==> src/rtl/clock_div_pkg.sv <==
// -----------------------------------------------------------------------------
// clock_div_pkg
//
// Shared constants and helpers for the programmable clock divider.
//
// The helpers work on a 32-bit word so that any divider width up to 32 bits can
// use them. Callers widen their operand on the way in and narrow the result on
// the way out.
//
// Contents:
//   DIV_MIN      smallest usable divisor; 0 and 1 are treated as this value.
//   div_word_t   working type for the helper functions.
//   eff_div      clamps a requested divisor to at least DIV_MIN.
//   high_cycles  number of high cycles in one period: Deff - floor(Deff/2).
// -----------------------------------------------------------------------------
package clock_div_pkg;

    localparam int DIV_MIN = 2;
    localparam int FN_W    = 32;

    typedef logic [FN_W-1:0] div_word_t;

    // A period of 0 or 1 cycles cannot hold both a high and a low phase, so
    // such requests are raised to the shortest period that can.
    function automatic div_word_t eff_div(input div_word_t d);
        return (d < div_word_t'(DIV_MIN)) ? div_word_t'(DIV_MIN) : d;
    endfunction

    // Odd divisors spend the extra cycle in the high phase.
    function automatic div_word_t high_cycles(input div_word_t deff);
        return deff - (deff >> 1);
    endfunction

endpackage

==> src/rtl/clock_div_chan.sv <==
// -----------------------------------------------------------------------------
// clock_div_chan
//
// One divider channel. It holds the period counter, the active (effective)
// divisor, a single-entry pending-divisor slot, and the registered clock and
// strobe outputs.
//
// Optional build macro: CLOCK_DIV_PHASE_EN.
//   When it is defined, a sync loads the counter from the 'phase' input
//   instead of 0.
//
// Ports:
//   clk       system clock
//   reset_n   synchronous active-low reset
//   en        run enable; when low, the counter is held at 0
//   sync      restart the counter and apply any pending divisor
//   wr        accepted divisor write for this channel (already qualified)
//   wr_value  raw divisor value of the write
//   phase     counter load value on sync (CLOCK_DIV_PHASE_EN only)
//   pending   a written divisor is waiting to be applied
//   clk_out   divided clock (registered)
//   stb       one-cycle pulse coincident with each clk_out rising edge
// -----------------------------------------------------------------------------
module clock_div_chan
    import clock_div_pkg::*;
#(
    parameter int DIV_WIDTH   = 16,
    parameter int DEFAULT_DIV = 6
) (
    input  logic                 clk,
    input  logic                 reset_n,
    input  logic                 en,
    input  logic                 sync,
    input  logic                 wr,
    input  logic [DIV_WIDTH-1:0] wr_value,
`ifdef CLOCK_DIV_PHASE_EN
    input  logic [DIV_WIDTH-1:0] phase,
`endif
    output logic                 pending,
    output logic                 clk_out,
    output logic                 stb
);

    // Clamp a raw divisor of this channel's width to its effective value.
    function automatic logic [DIV_WIDTH-1:0] to_eff(input logic [DIV_WIDTH-1:0] d);
        return DIV_WIDTH'(eff_div(div_word_t'(d)));
    endfunction

    localparam logic [DIV_WIDTH-1:0] RESET_DIV = DIV_WIDTH'(eff_div(div_word_t'(DEFAULT_DIV)));

    // div_reg always holds the effective divisor, so it is never below DIV_MIN.
    logic [DIV_WIDTH-1:0] cnt_reg,      cnt_next;
    logic [DIV_WIDTH-1:0] div_reg,      div_next;
    logic [DIV_WIDTH-1:0] pend_val_reg, pend_val_next;
    logic                 pend_reg,     pend_next;
    logic                 clk_reg,      clk_next;
    logic                 stb_reg,      stb_next;

    logic [DIV_WIDTH-1:0] high_cnt;
    logic [DIV_WIDTH-1:0] last_cnt;
    logic [DIV_WIDTH-1:0] sync_load;
    logic                 boundary;
    logic                 apply;

    always_comb begin
        high_cnt = DIV_WIDTH'(high_cycles(div_word_t'(div_reg)));
        last_cnt = div_reg - DIV_WIDTH'(1);
        boundary = en & (cnt_reg == last_cnt);

        // apply looks only at the registered pending flag. A write accepted in
        // this same cycle therefore waits for the next boundary, disable or sync.
        apply    = pend_reg & (boundary | ~en | sync);
        div_next = apply ? to_eff(pend_val_reg) : div_reg;

`ifdef CLOCK_DIV_PHASE_EN
        // The phase offset is checked against the divisor that will be in force
        // after this sync. An out-of-range offset falls back to 0.
        sync_load = (phase < div_next) ? phase : '0;
`else
        sync_load = '0;
`endif

        // A disabled channel sits at count 0, even during a sync. The first
        // enabled cycle then starts a fresh period.
        if (!en) begin
            cnt_next = '0;
        end else if (sync) begin
            cnt_next = sync_load;
        end else if (boundary) begin
            cnt_next = '0;
        end else begin
            cnt_next = cnt_reg + DIV_WIDTH'(1);
        end

        // Ready is ~pend_reg, so wr and apply never occur together. Giving the
        // write priority keeps the slot coherent anyway.
        pend_next     = pend_reg;
        pend_val_next = pend_val_reg;
        if (wr) begin
            pend_next     = 1'b1;
            pend_val_next = wr_value;
        end else if (apply) begin
            pend_next     = 1'b0;
        end

        // The outputs trail the counter by one cycle and use the divisor that
        // is active for the current count.
        clk_next = en & (cnt_reg < high_cnt);
        stb_next = en & (cnt_reg == '0);
    end

    always_ff @(posedge clk) begin
        if (!reset_n) begin
            cnt_reg      <= '0;
            div_reg      <= RESET_DIV;
            pend_val_reg <= '0;
            pend_reg     <= 1'b0;
            clk_reg      <= 1'b0;
            stb_reg      <= 1'b0;
        end else begin
            cnt_reg      <= cnt_next;
            div_reg      <= div_next;
            pend_val_reg <= pend_val_next;
            pend_reg     <= pend_next;
            clk_reg      <= clk_next;
            stb_reg      <= stb_next;
        end
    end

    assign pending = pend_reg;
    assign clk_out = clk_reg;
    assign stb     = stb_reg;

endmodule

==> src/rtl/clock_div_prog.sv <==
// -----------------------------------------------------------------------------
// clock_div_prog
//
// Multi-channel, runtime-programmable clock divider. Each channel produces a
// registered divided clock and a one-cycle period strobe. Divisors are written
// through a valid/ready port and take effect only at a period boundary, on
// disable, or on sync, so no runt pulses are produced.
//
// Optional build macro: CLOCK_DIV_PHASE_EN.
//   When it is defined, the i_phase port is added. It holds per-channel counter
//   load values that are applied on i_sync.
//
// Ports:
//   i_clk        system clock
//   i_reset_n    synchronous active-low reset
//   i_en         per-channel run enable
//   i_sync       restart all channel counters, apply pending divisors
//   i_div_valid  divisor write request
//   i_div_chan   target channel of the write
//   i_div_value  new divisor (0 and 1 behave as 2)
//   i_phase      per-channel sync load value, slice c*DIV_WIDTH +: DIV_WIDTH
//                (CLOCK_DIV_PHASE_EN only)
//   o_div_ready  write can be accepted (target channel has no pending divisor)
//   o_clk        divided clocks (registered)
//   o_stb        one-cycle strobes coincident with o_clk rising edges
// -----------------------------------------------------------------------------
module clock_div_prog
    import clock_div_pkg::*;
#(
    parameter  int CHANNELS    = 4,
    parameter  int DIV_WIDTH   = 16,
    parameter  int DEFAULT_DIV = 6,
    localparam int CHAN_W      = (CHANNELS > 1) ? $clog2(CHANNELS) : 1
) (
    input  logic                          i_clk,
    input  logic                          i_reset_n,
    input  logic [CHANNELS-1:0]           i_en,
    input  logic                          i_sync,
    input  logic                          i_div_valid,
    input  logic [CHAN_W-1:0]             i_div_chan,
    input  logic [DIV_WIDTH-1:0]          i_div_value,
`ifdef CLOCK_DIV_PHASE_EN
    input  logic [CHANNELS*DIV_WIDTH-1:0] i_phase,
`endif
    output logic                          o_div_ready,
    output logic [CHANNELS-1:0]           o_clk,
    output logic [CHANNELS-1:0]           o_stb
);

    logic [CHANNELS-1:0] pending;
    logic [CHANNELS-1:0] wr_sel;

    // Ready mux. A channel number that does not exist reads as ready, and
    // no channel decodes it, so such a write is accepted and discarded instead
    // of stalling the port forever.
    always_comb begin
        o_div_ready = 1'b1;
        for (int c = 0; c < CHANNELS; c++) begin
            if (i_div_chan == CHAN_W'(c)) begin
                o_div_ready = ~pending[c];
            end
        end
    end

    generate
        for (genvar gi = 0; gi < CHANNELS; gi++) begin : g_chan
            assign wr_sel[gi] = i_div_valid & o_div_ready & (i_div_chan == CHAN_W'(gi));

            clock_div_chan #(
                .DIV_WIDTH   (DIV_WIDTH),
                .DEFAULT_DIV (DEFAULT_DIV)
            ) u_chan (
                .clk      (i_clk),
                .reset_n  (i_reset_n),
                .en       (i_en[gi]),
                .sync     (i_sync),
                .wr       (wr_sel[gi]),
                .wr_value (i_div_value),
`ifdef CLOCK_DIV_PHASE_EN
                .phase    (i_phase[gi*DIV_WIDTH +: DIV_WIDTH]),
`endif
                .pending  (pending[gi]),
                .clk_out  (o_clk[gi]),
                .stb      (o_stb[gi])
            );
        end
    endgenerate

endmodule

==> config.mk <==
export PLATFORM = ihp-sg13g2
export DESIGN_NAME = clock_div_prog
export DESIGN_NICKNAME = d
export VERILOG_FILES = /design/src/rtl/clock_div_pkg.sv /design/src/rtl/clock_div_chan.sv /design/src/rtl/clock_div_prog.sv
export SDC_FILE = /design/constraint.sdc
export NUM_CORES = 1
export LEC_CHECK = 0
export ABC_AREA = 1
export BUFFER_PORTS_ARGS = -buffer_cell sg13g2_buf_2
export CAP_MARGIN = 30
export CORE_MARGIN = 17
export CORE_UTILIZATION = 55
export DETAILED_ROUTE_END_ITERATION = 10
export GPL_ROUTABILITY_DRIVEN = 0
export PLACE_DENSITY_LB_ADDON = 0.3
export SYNTH_ARGS = -nofsm -noshare
export SYNTH_HDL_FRONTEND = slang
export SYNTH_SLANG_ARGS = --single-unit
==> constraint.sdc <==
create_clock -name i_clk -period 4.33 [get_ports i_clk]
set_clock_uncertainty 0.1 [all_clocks]
set_input_delay 0.866 -clock i_clk [delete_from_list [all_inputs] [get_ports i_clk]]
set_output_delay 0.866 -clock i_clk [all_outputs]
set_load 0.005 [all_outputs]
==> impl_metrics.env, run 1 <==
export IMPL_synthToLayoutAreaGrowth_pct=11.8
export IMPL_fin_crit_ns=2.70
export IMPL_grt_max_degree=9
export IMPL_die_w_um=240
export IMPL_fmax_mhz=370
export IMPL_synth_common_cells="nand2_1, inv_1, dfrbpq_1"
export IMPL_status="finished clean"
export IMPL_cts_tree="done"
export IMPL_yosys_area_top_type_share_pct=42.9
export IMPL_yosys_most_used_dff="dfrbpq_1"
export IMPL_cp_end_kind="register"
export IMPL_cts_hold_buf=0
export IMPL_clk_pin_slew_ns=0.03
export IMPL_synthTopCellsByArea="dfrbpq_1, nand2_1, nand3_1"
export IMPL_clk_latency_ns=0.30
export IMPL_use_metal3_pct=13.1
export IMPL_finalNetCount=2030
export IMPL_drv_cap=0
export IMPL_synth_seq_cells=204
export IMPL_slew_violations=0
export IMPL_clockBufferDepth=3
export IMPL_via_count=11000
export IMPL_cp_max_fo=8
export IMPL_drtIter0Drc=594
export IMPL_maxSlewHeadroom_pct=86.4
export IMPL_finalHoldViolCount=0
export IMPL_die_h_um=240
export IMPL_cp_start_kind="register"
export IMPL_cts_sinks=204
export IMPL_cts_setup_buffers=0
export IMPL_syn_area_per_cell_um2=13.1
export IMPL_netlist_instances=1772
export IMPL_layout_drive_gt1_share_pct=6.33
export IMPL_dr_pass1_iters=5
export IMPL_antenna_cells=0
export IMPL_whs_path_depth=2
export IMPL_ys_warn_count=1
export IMPL_timing_final_crit_share_pct=62.4
export IMPL_p_per_area_nw_per_um2=170
export IMPL_cts_buffers=31
export IMPL_worst_pin_slew_ns=0.342
export IMPL_min_path_type="register to register"
export IMPL_antenna_found_initial=0
export IMPL_crit_required_ns=4.41
export IMPL_p_total_w=0.00444
export IMPL_r2r_cells=15
export IMPL_synthMostInstantiatedCell="nand2_1"
export IMPL_crit_arrival_ns=2.78
export IMPL_grt_busiest_layer="Metal2"
export IMPL_grt_pass1_vias=10700
export IMPL_tapCellCount=0
export IMPL_routed_via_density=5.51
export IMPL_drt_total_wl_um=38400
export IMPL_start_util_pct=56.6
export IMPL_ioPinCount=35
export IMPL_root_buffer="buf_8"
export IMPL_setup_violations_final=0
export IMPL_peakVddDrop_mv=3.37
export IMPL_grtUsageTotal_pct=8.77
export IMPL_drv_fanout=0
export IMPL_wl_per_cell_um=19.1
export IMPL_die_area_um2=57500
export IMPL_metal4_usage_pct=0.151
export IMPL_rows=53
export IMPL_rsz0062_at_grt="false"
export IMPL_grt_pass1_wl_um=63000
export IMPL_syn_cell_area_um2=23300
export IMPL_dp_hpwl_um=29900
export IMPL_fin_tns_setup_ns=0
export IMPL_synth_distinct_cells=32
export IMPL_drc=0
export IMPL_cts_resized=0
export IMPL_ant_nets=0
export IMPL_synth_top_area_cell="dfrbpq_1"
export IMPL_coreArea_um2=41200
export IMPL_critical_path_class="register to register"
export IMPL_grtUsagemetal2_pct=22.9
export IMPL_p_leak_nw=1060
export IMPL_grt_ovfl_total=0
export IMPL_port_buffers=34
export IMPL_ys_seq_area_share_pct=42.9
export IMPL_htreeDepth=2
==> through the flow <==
step / worst slack, ns / cell area (um2) / hold slack [ns] / cells / utilization (%)
2_1_floorplan: 2.20 / 24800 / 0.166 / 1975 / -
3_3_place_gp: 1.84 / 24600 / 0.178 / 1971 / 59.9
3_5_place_dp: 1.67 / 24600 / 0.181 / 1971 / 59.9
4_1_cts: 1.63 / 26000 / 0.189 / 2005 / 63.3
5_1_grt: 1.35 / 26000 / 0.213 / 2005 / 63.3
6_report: 1.63 / 26000 / 0.185 / 2005 / 63.3
==> cell type report <==
| class | count | area (um2) |
|---|---|---|
| clock buffers | 33 | 1390 |
| fillers | 2213 | 15100 |
| repair buffers | 102 | 802 |
| inverters | 217 | 1200 |
| multi-input cells | 1244 | 11200 |
| tie cells | 204 | 1480 |
| clock inverters | 1 | 10.9 |
| flip-flops and latches | 204 | 9990 |
==> metal layers <==
| metal | up-vias | routed length (um) |
|---|---|---|
| Metal5 | - | 2 |
| Metal4 | 2 | 1380 |
| Metal3 | 249 | 15800 |
| Metal2 | 4727 | 21200 |
| Metal1 | 6070 | - |
==> critical path: stages (launching register included) <==
cell,delay [ns]
dfrbpq_1,0.21
nor2_2,0.13
nand4_1,0.28
nor3_2,0.21
nand4_1,0.25
nor3_2,0.25
nand4_1,0.25
nand3_1,0.11
nand2_2,0.07
nor2_2,0.06
nand2_2,0.05
nand2_2,0.06
nand2_2,0.14
buf_1,0.24
nand2_2,0.06
nor2b_2,0.11
==> cell families after synthesis <==
family / synth area share, %
flip-flops: 42.9
AND/OR/NAND/NOR: 33.5
buffers and inverters: 9.12
other: 0.0312
AO/OA/AOI/OAI: 8.34
XOR/XNOR: 6.11
==> placed cells by master, fill, tap and decap left out, drive strengths merged, types with 67 or more instances in the layout <==
cell type and count:
nand2 377, xnor2 93, nand3 149, o21ai 83, nor2b 67, tiehi 204, buf 135, dfrbpq 204
a21oi 108, inv 218, nor2 193, nor3 74
==> final timing paths <==
kind / slack (ns) / start / endpoint
worst min register to register: 0.19 / g_chan[2].u_chan.pend_val_reg[0] / g_chan[2].u_chan.pend_val_reg[0]
worst max-delay path: 1.63 / g_chan[2].u_chan.div_reg[0] / g_chan[2].u_chan.div_reg[15]
worst max register to register: 1.63 / g_chan[2].u_chan.div_reg[0] / g_chan[2].u_chan.div_reg[15]
worst min-delay path: 0.19 / g_chan[2].u_chan.pend_val_reg[0] / g_chan[2].u_chan.pend_val_reg[0]
==> report_power, final <==
group | total (W) | internal (W) | switching (W)
registers | 0.00263 | 0.00261 | 0.0000238
clock network | 0.00156 | 0.00102 | 0.000543
logic | 0.000241 | 0.0000845 | 0.000156
Note: power is estimated with default switching activity, not from simulation.
==> run 2: changes to the inputs <==
==> constraint.sdc (replaced) <==
create_clock -name i_clk -period 2.2 [get_ports i_clk]
set_clock_uncertainty 0.1 [all_clocks]
set_input_delay 0.44 -clock i_clk [delete_from_list [all_inputs] [get_ports i_clk]]
set_output_delay 0.44 -clock i_clk [all_outputs]
set_load 0.005 [all_outputs]
==> impl_metrics.env, run 2 (synthesis gave the netlist of run 1 again) <==
export IMPL_via_count=11400
export IMPL_grt_pass1_wl_um=63700
export IMPL_port_buffers=34
export IMPL_synthToLayoutAreaGrowth_pct=17.2
export IMPL_clk_pin_slew_ns=0.03
export IMPL_nFillCells=2123
export IMPL_min_path_type="register to register"
export IMPL_crit_required_ns=2.28
export IMPL_metal4_usage_pct=0.469
export IMPL_seqCellArea_um2=10000
export IMPL_drv_fanout=0
export IMPL_grt_ovfl_total=0
export IMPL_peakVddDrop_mv=9.68
export IMPL_pwr_share_seq_pct=59.1
export IMPL_fmax_mhz=469
export IMPL_clk_latency_ns=0.30
export IMPL_antenna_found_initial=0
export IMPL_cp_max_fo=8
export IMPL_grtUsageTotal_pct=8.94
export IMPL_p_per_area_nw_per_um2=321
export IMPL_rsz0062_at_grt="true"
export IMPL_routed_via_density=5.42
export IMPL_grt_max_degree=9
export IMPL_drc=0
export IMPL_die_w_um=240
export IMPL_slew_violations=0
export IMPL_internal_power_w=0.00734
export IMPL_cts_buffers=31
export IMPL_cp_end_kind="register"
export IMPL_coreArea_um2=41200
export IMPL_fin_crit_ns=2.13
export IMPL_cp_start_kind="register"
export IMPL_clkPwrFrac_pct=35.0
export IMPL_crit_arrival_ns=2.21
export IMPL_finalNetCount=2126
export IMPL_dp_hpwl_um=30900
export IMPL_use_metal3_pct=13.6
export IMPL_placed_area_um2=25000
export IMPL_finalHoldViolCount=0
export IMPL_tapCellCount=0
export IMPL_rows=53
export IMPL_dr_pass1_iters=5
export IMPL_cts_hold_buf=0
export IMPL_p_sw_share_pct=16.4
export IMPL_metal2_length_um=21700
export IMPL_layout_commonest_cell="nand2_1"
export IMPL_wl_per_cell_um=19.1
export IMPL_start_util_pct=56.6
export IMPL_drtIter0Drc=633
export IMPL_multi_input_area_um2=11500
export IMPL_rrSetupSlack_ns=0.07
export IMPL_ioPinCount=35
export IMPL_setup_violations_final=0
export IMPL_maxSlewHeadroom_pct=86.9
export IMPL_die_area_um2=57500
export IMPL_layout_common_cells="nand2_1, inv_1, tiehi"
export IMPL_grt_busiest_layer="Metal2"
export IMPL_final_util_pct=66.4
export IMPL_critical_path_class="register to register"
export IMPL_die_h_um=240
export IMPL_clockBufferDepth=3
export IMPL_cts_tree="done"
export IMPL_grt_pass1_vias=10900
export IMPL_design_area_um2=27300
export IMPL_metal3WireLength_um=16500
export IMPL_status="finished clean"
export IMPL_grtUsagemetal2_pct=22.7
export IMPL_p_leak_nw=1000
export IMPL_power_frac_comb_pct=5.9
export IMPL_drt_total_wl_um=40200
export IMPL_timing_final_crit_share_pct=97.0
export IMPL_drv_cap=0
export IMPL_antenna_cells=0
export IMPL_ant_nets=0
export IMPL_cts_sinks=204
export IMPL_layout_drive_gt1_share_pct=11.9
export IMPL_htreeDepth=2
export IMPL_power_switching_w=0.00144
export IMPL_root_buffer="buf_8"
export IMPL_dr_wl_metal4_um=1990
export IMPL_worst_pin_slew_ns=0.328
export IMPL_fin_tns_setup_ns=0
-- run 2: cell types whose count changed in the layout (fill, tap and decap cells not counted), sizes merged --
| cell | before | now |
|---|---|---|
| buf | 135 | 231 |
-- run 2: per-stage QoR --
stage	hold slack, ns	std cells	power, W	worst slack (ns)
final	0.197	2101	0.00878	0.0658
after global routing	0.200	2101	0.00902	-0.0956
after CTS	0.197	2061	0.00877	0.00652
after detailed placement	0.190	2023	0.00570	-0.0650
after global placement	0.181	2023	0.00568	-0.0213
after floorplan	0.166	1975	0.00556	0.102
-- run 2: worst max-delay path, cell delays in order (launching register included) --
cell	delay, ns
dfrbpq_2	0.19
nor2_2	0.07
nand3_1	0.13
nor2_2	0.11
nand2_2	0.07
nor2_2	0.09
nand3_1	0.12
nor2_2	0.11
nand3_1	0.12
nand2b_2	0.17
nand3_1	0.06
nand2_1	0.06
nor2_1	0.06
nand3_1	0.11
nand2_2	0.10
nand2_2	0.09
buf_8	0.11
nand2_2	0.03
nor2b_1	0.10
-- run 2: worst paths after layout --
| check | start | end | cells past startpoint |
|---|---|---|---|
| max | g_chan[1].u_chan.div_reg[1] | g_chan[1].u_chan.div_reg[6] | 18 |
| min | g_chan[3].u_chan.cnt_reg[0] | g_chan[3].u_chan.cnt_reg[0] | 1 |
| max reg2reg | g_chan[1].u_chan.div_reg[1] | g_chan[1].u_chan.div_reg[6] | 18 |
| min reg2reg | g_chan[3].u_chan.cnt_reg[0] | g_chan[3].u_chan.cnt_reg[0] | 1 |
-- run 2: area by class of cell --
class                           instances  area share [%]
Multi-Input combinational cell       1244            42.0
Timing Repair Buffer                  198            6.44
Sequential cell                       204            36.7
Tie cell                              204            5.42
Clock buffer                           33            5.08
Clock inverter                          1          0.0399
Inverter                              217            4.41
-- run 2: power by group through the flow --
| stage | combinational [W] | clock, W | sequential (W) |
|---|---|---|---|
| after floorplan | 0.000356 | 0 | 0.00520 |
| after global placement | 0.000466 | 0 | 0.00522 |
| after detailed placement | 0.000474 | 0 | 0.00522 |
| after CTS | 0.000479 | 0.00311 | 0.00518 |
| after global routing | 0.000582 | 0.00325 | 0.00519 |
| final | 0.000519 | 0.00308 | 0.00518 |
-- run 2: what timing repair did --
item,CTS,global route
resized for setup,3,131
setup endpoints to repair,22,135
setup buffers,4,40
pin swaps,5,37
-- run 2: layer usage --
layer / part of all wire (%) / vias up
Metal5: 0.052 / -
Metal4: 4.9 / 4
Metal3: 41 / 276
Metal2: 54 / 4849
Metal1: - / 6252
==> run 3: changes to the inputs <==
--- a/config.mk
+++ b/config.mk
@@ -6,9 +6,8 @@
 export NUM_CORES = 1
 export LEC_CHECK = 0
 export ABC_AREA = 1
-export BUFFER_PORTS_ARGS = -buffer_cell sg13g2_buf_2
+export BUFFER_PORTS_ARGS = -buffer_cell sg13g2_buf_4
 export CAP_MARGIN = 30
-export CORE_MARGIN = 17
 export CORE_UTILIZATION = 55
 export DETAILED_ROUTE_END_ITERATION = 10
 export GPL_ROUTABILITY_DRIVEN = 0
==> impl_metrics.env, run 3 (synthesis gave the netlist of run 1 again) <==
export IMPL_status="complete, but fails checks"
export IMPL_violations="negative setup slack"
export IMPL_die_w_um=241
export IMPL_pwr_share_seq_pct=58.8
export IMPL_layout_commonest_cell="nand2_1"
export IMPL_critical_path_class="register to register"
export IMPL_drtIter0Drc=669
export IMPL_cp_start_kind="register"
export IMPL_clkPwrFrac_pct=34.9
export IMPL_drv_cap=0
export IMPL_routed_via_density=5.46
export IMPL_antenna_cells=0
export IMPL_layout_setup_ws_ns=-0.0216
export IMPL_rsz0062_at_grt="true"
export IMPL_metal4_usage_pct=0.143
export IMPL_crit_start="g_chan[2].u_chan.div_reg[1]"
export IMPL_ioPinCount=35
export IMPL_maxSlewHeadroom_pct=86.6
export IMPL_power_frac_comb_pct=6.4
export IMPL_p_leak_nw=1010
export IMPL_layout_drive_gt1_share_pct=14.4
export IMPL_root_buffer="buf_8"
export IMPL_drt_total_wl_um=41900
export IMPL_worst_pin_slew_ns=0.336
export IMPL_grt_busiest_layer="Metal2"
export IMPL_rrSetupSlack_ns=-0.02
export IMPL_dp_hpwl_um=31100
export IMPL_clk_latency_ns=0.30
export IMPL_peakVddDrop_mv=10.2
export IMPL_grt_max_degree=9
export IMPL_via_count=11600
export IMPL_htreeDepth=2
export IMPL_grt_ovfl_total=0
export IMPL_grt_pass1_wl_um=65700
export IMPL_cts_hold_buf=0
export IMPL_tapCellCount=0
export IMPL_coreArea_um2=41900
export IMPL_finalHoldViolCount=0
export IMPL_start_util_pct=55.6
export IMPL_cp_end_kind="register"
export IMPL_cts_buffers=31
export IMPL_finalNetCount=2150
export IMPL_setup_violations_final=23
export IMPL_min_path_type="register to register"
export IMPL_dr_pass1_iters=5
export IMPL_grtUsageTotal_pct=9.12
export IMPL_p_total_w=0.00882
export IMPL_clk_pin_slew_ns=0.03
export IMPL_cp_max_fo=8
export IMPL_wl_per_cell_um=19.7
export IMPL_p_sw_share_pct=16.4
export IMPL_layout_common_cells="nand2_1, inv_1, tiehi"
export IMPL_cts_tree="done"
export IMPL_r2r_cells=17
export IMPL_p_per_area_nw_per_um2=314
export IMPL_synthToLayoutAreaGrowth_pct=20.4
export IMPL_timing_final_crit_share_pct=101
export IMPL_final_cells=2125
export IMPL_grt_pass1_vias=11200
export IMPL_rr_endpoint="g_chan[2].u_chan.cnt_reg[8]"
export IMPL_crit_path_end="g_chan[2].u_chan.cnt_reg[8]"
export IMPL_use_metal3_pct=13.4
export IMPL_crit_arrival_ns=2.30
export IMPL_grtUsagemetal2_pct=24.1
export IMPL_slew_violations=0
export IMPL_dpl_cell_count=2028
export IMPL_drv_fanout=0
export IMPL_crit_required_ns=2.28
export IMPL_die_area_um2=58000
export IMPL_clockBufferDepth=3
export IMPL_die_h_um=241
export IMPL_power_switching_w=0.00145
export IMPL_fin_crit_ns=2.22
export IMPL_fin_tns_setup_ns=-0.205
export IMPL_internal_power_w=0.00737
export IMPL_ant_nets=0
export IMPL_antenna_found_initial=0
export IMPL_crit_reg2reg_launch="g_chan[2].u_chan.div_reg[1]"
export IMPL_drc=0
export IMPL_fmax_mhz=450
export IMPL_rows=54
export IMPL_cts_sinks=204
export IMPL_port_buffers=34
-- run 3: final cells by class --
| class | instances | area [um2] |
|---|---|---|
| clock inverters | 1 | 10.9 |
| flip-flops and latches | 204 | 10000 |
| repair buffers | 222 | 2250 |
| multi-input cells | 1244 | 11700 |
| clock buffers | 33 | 1390 |
| inverters | 217 | 1200 |
| tie cells | 204 | 1480 |
| fillers | 2199 | 13900 |
-- run 3: power groups by stage --
stage	Clock [W]	Sequential [W]	Combinational [W]
after floorplan	0	0.00520	0.000356
after global placement	0	0.00522	0.000483
after detailed placement	0	0.00522	0.000495
after CTS	0.00311	0.00518	0.000499
after global routing	0.00324	0.00519	0.000626
final	0.00307	0.00518	0.000561
-- run 3: what timing repair did --
action	in CTS	in global routing
endpoints found under the setup margin	37	135
setup buffers	3	61
gates resized for setup	3	194
pin swaps	2	46
-- run 3: worst max-delay path, cell delays in order (launching register included) --
cell and delay (ns):
dfrbpq_2 0.20, nor2_2 0.08, nand4_1 0.20, nor3_2 0.15
nand4_1 0.19, nor3_2 0.19, buf_1 0.11, nand4_1 0.11
buf_2 0.11, nand2b_1 0.09, nand2_1 0.05, nor2_2 0.04
nand2_2 0.04, nand2_2 0.09, nor2_2 0.12, inv_4 0.06
buf_8 0.09, nor3_1 0.07
-- run 3: how the worst min path moves through the flow --
stage                                       endpoint  cells past startpoint  slack [ns]                        startpoint
global placement    g_chan[2].u_chan.pend_val_reg[0]                      2        0.18  g_chan[2].u_chan.pend_val_reg[0]
detailed placement       g_chan[1].u_chan.cnt_reg[0]                      1        0.18       g_chan[1].u_chan.cnt_reg[0]
global route                g_chan[3].u_chan.clk_out                      3        0.19                           i_en[3]
finish              g_chan[3].u_chan.pend_val_reg[0]                      2        0.20  g_chan[3].u_chan.pend_val_reg[0]
CTS                         g_chan[2].u_chan.clk_out                      3        0.19                           i_en[2]
floorplan                       g_chan[0].u_chan.stb                      1        0.17       g_chan[0].u_chan.cnt_reg[3]
-- run 3: through the flow --
step / instance area, um2 / hold WS [ns] / util [%] / setup slack [ns]
after floorplan: 24800 / 0.166 / - / 0.102
after global placement: 25300 / 0.177 / 60.3 / 0.0560
after detailed placement: 25300 / 0.184 / 60.3 / -0.0688
after CTS: 26700 / 0.191 / 63.7 / -0.0172
after global routing: 28100 / 0.188 / 66.9 / -0.186
final: 28100 / 0.195 / 66.9 / -0.0216
-- run 3: layer usage --
metal | part of all wire (%) | routed length, um
Metal3 | 39 | 16300
Metal4 | 3.6 | 1530
Metal2 | 57 | 24000
Metal5 | 0.026 | 11
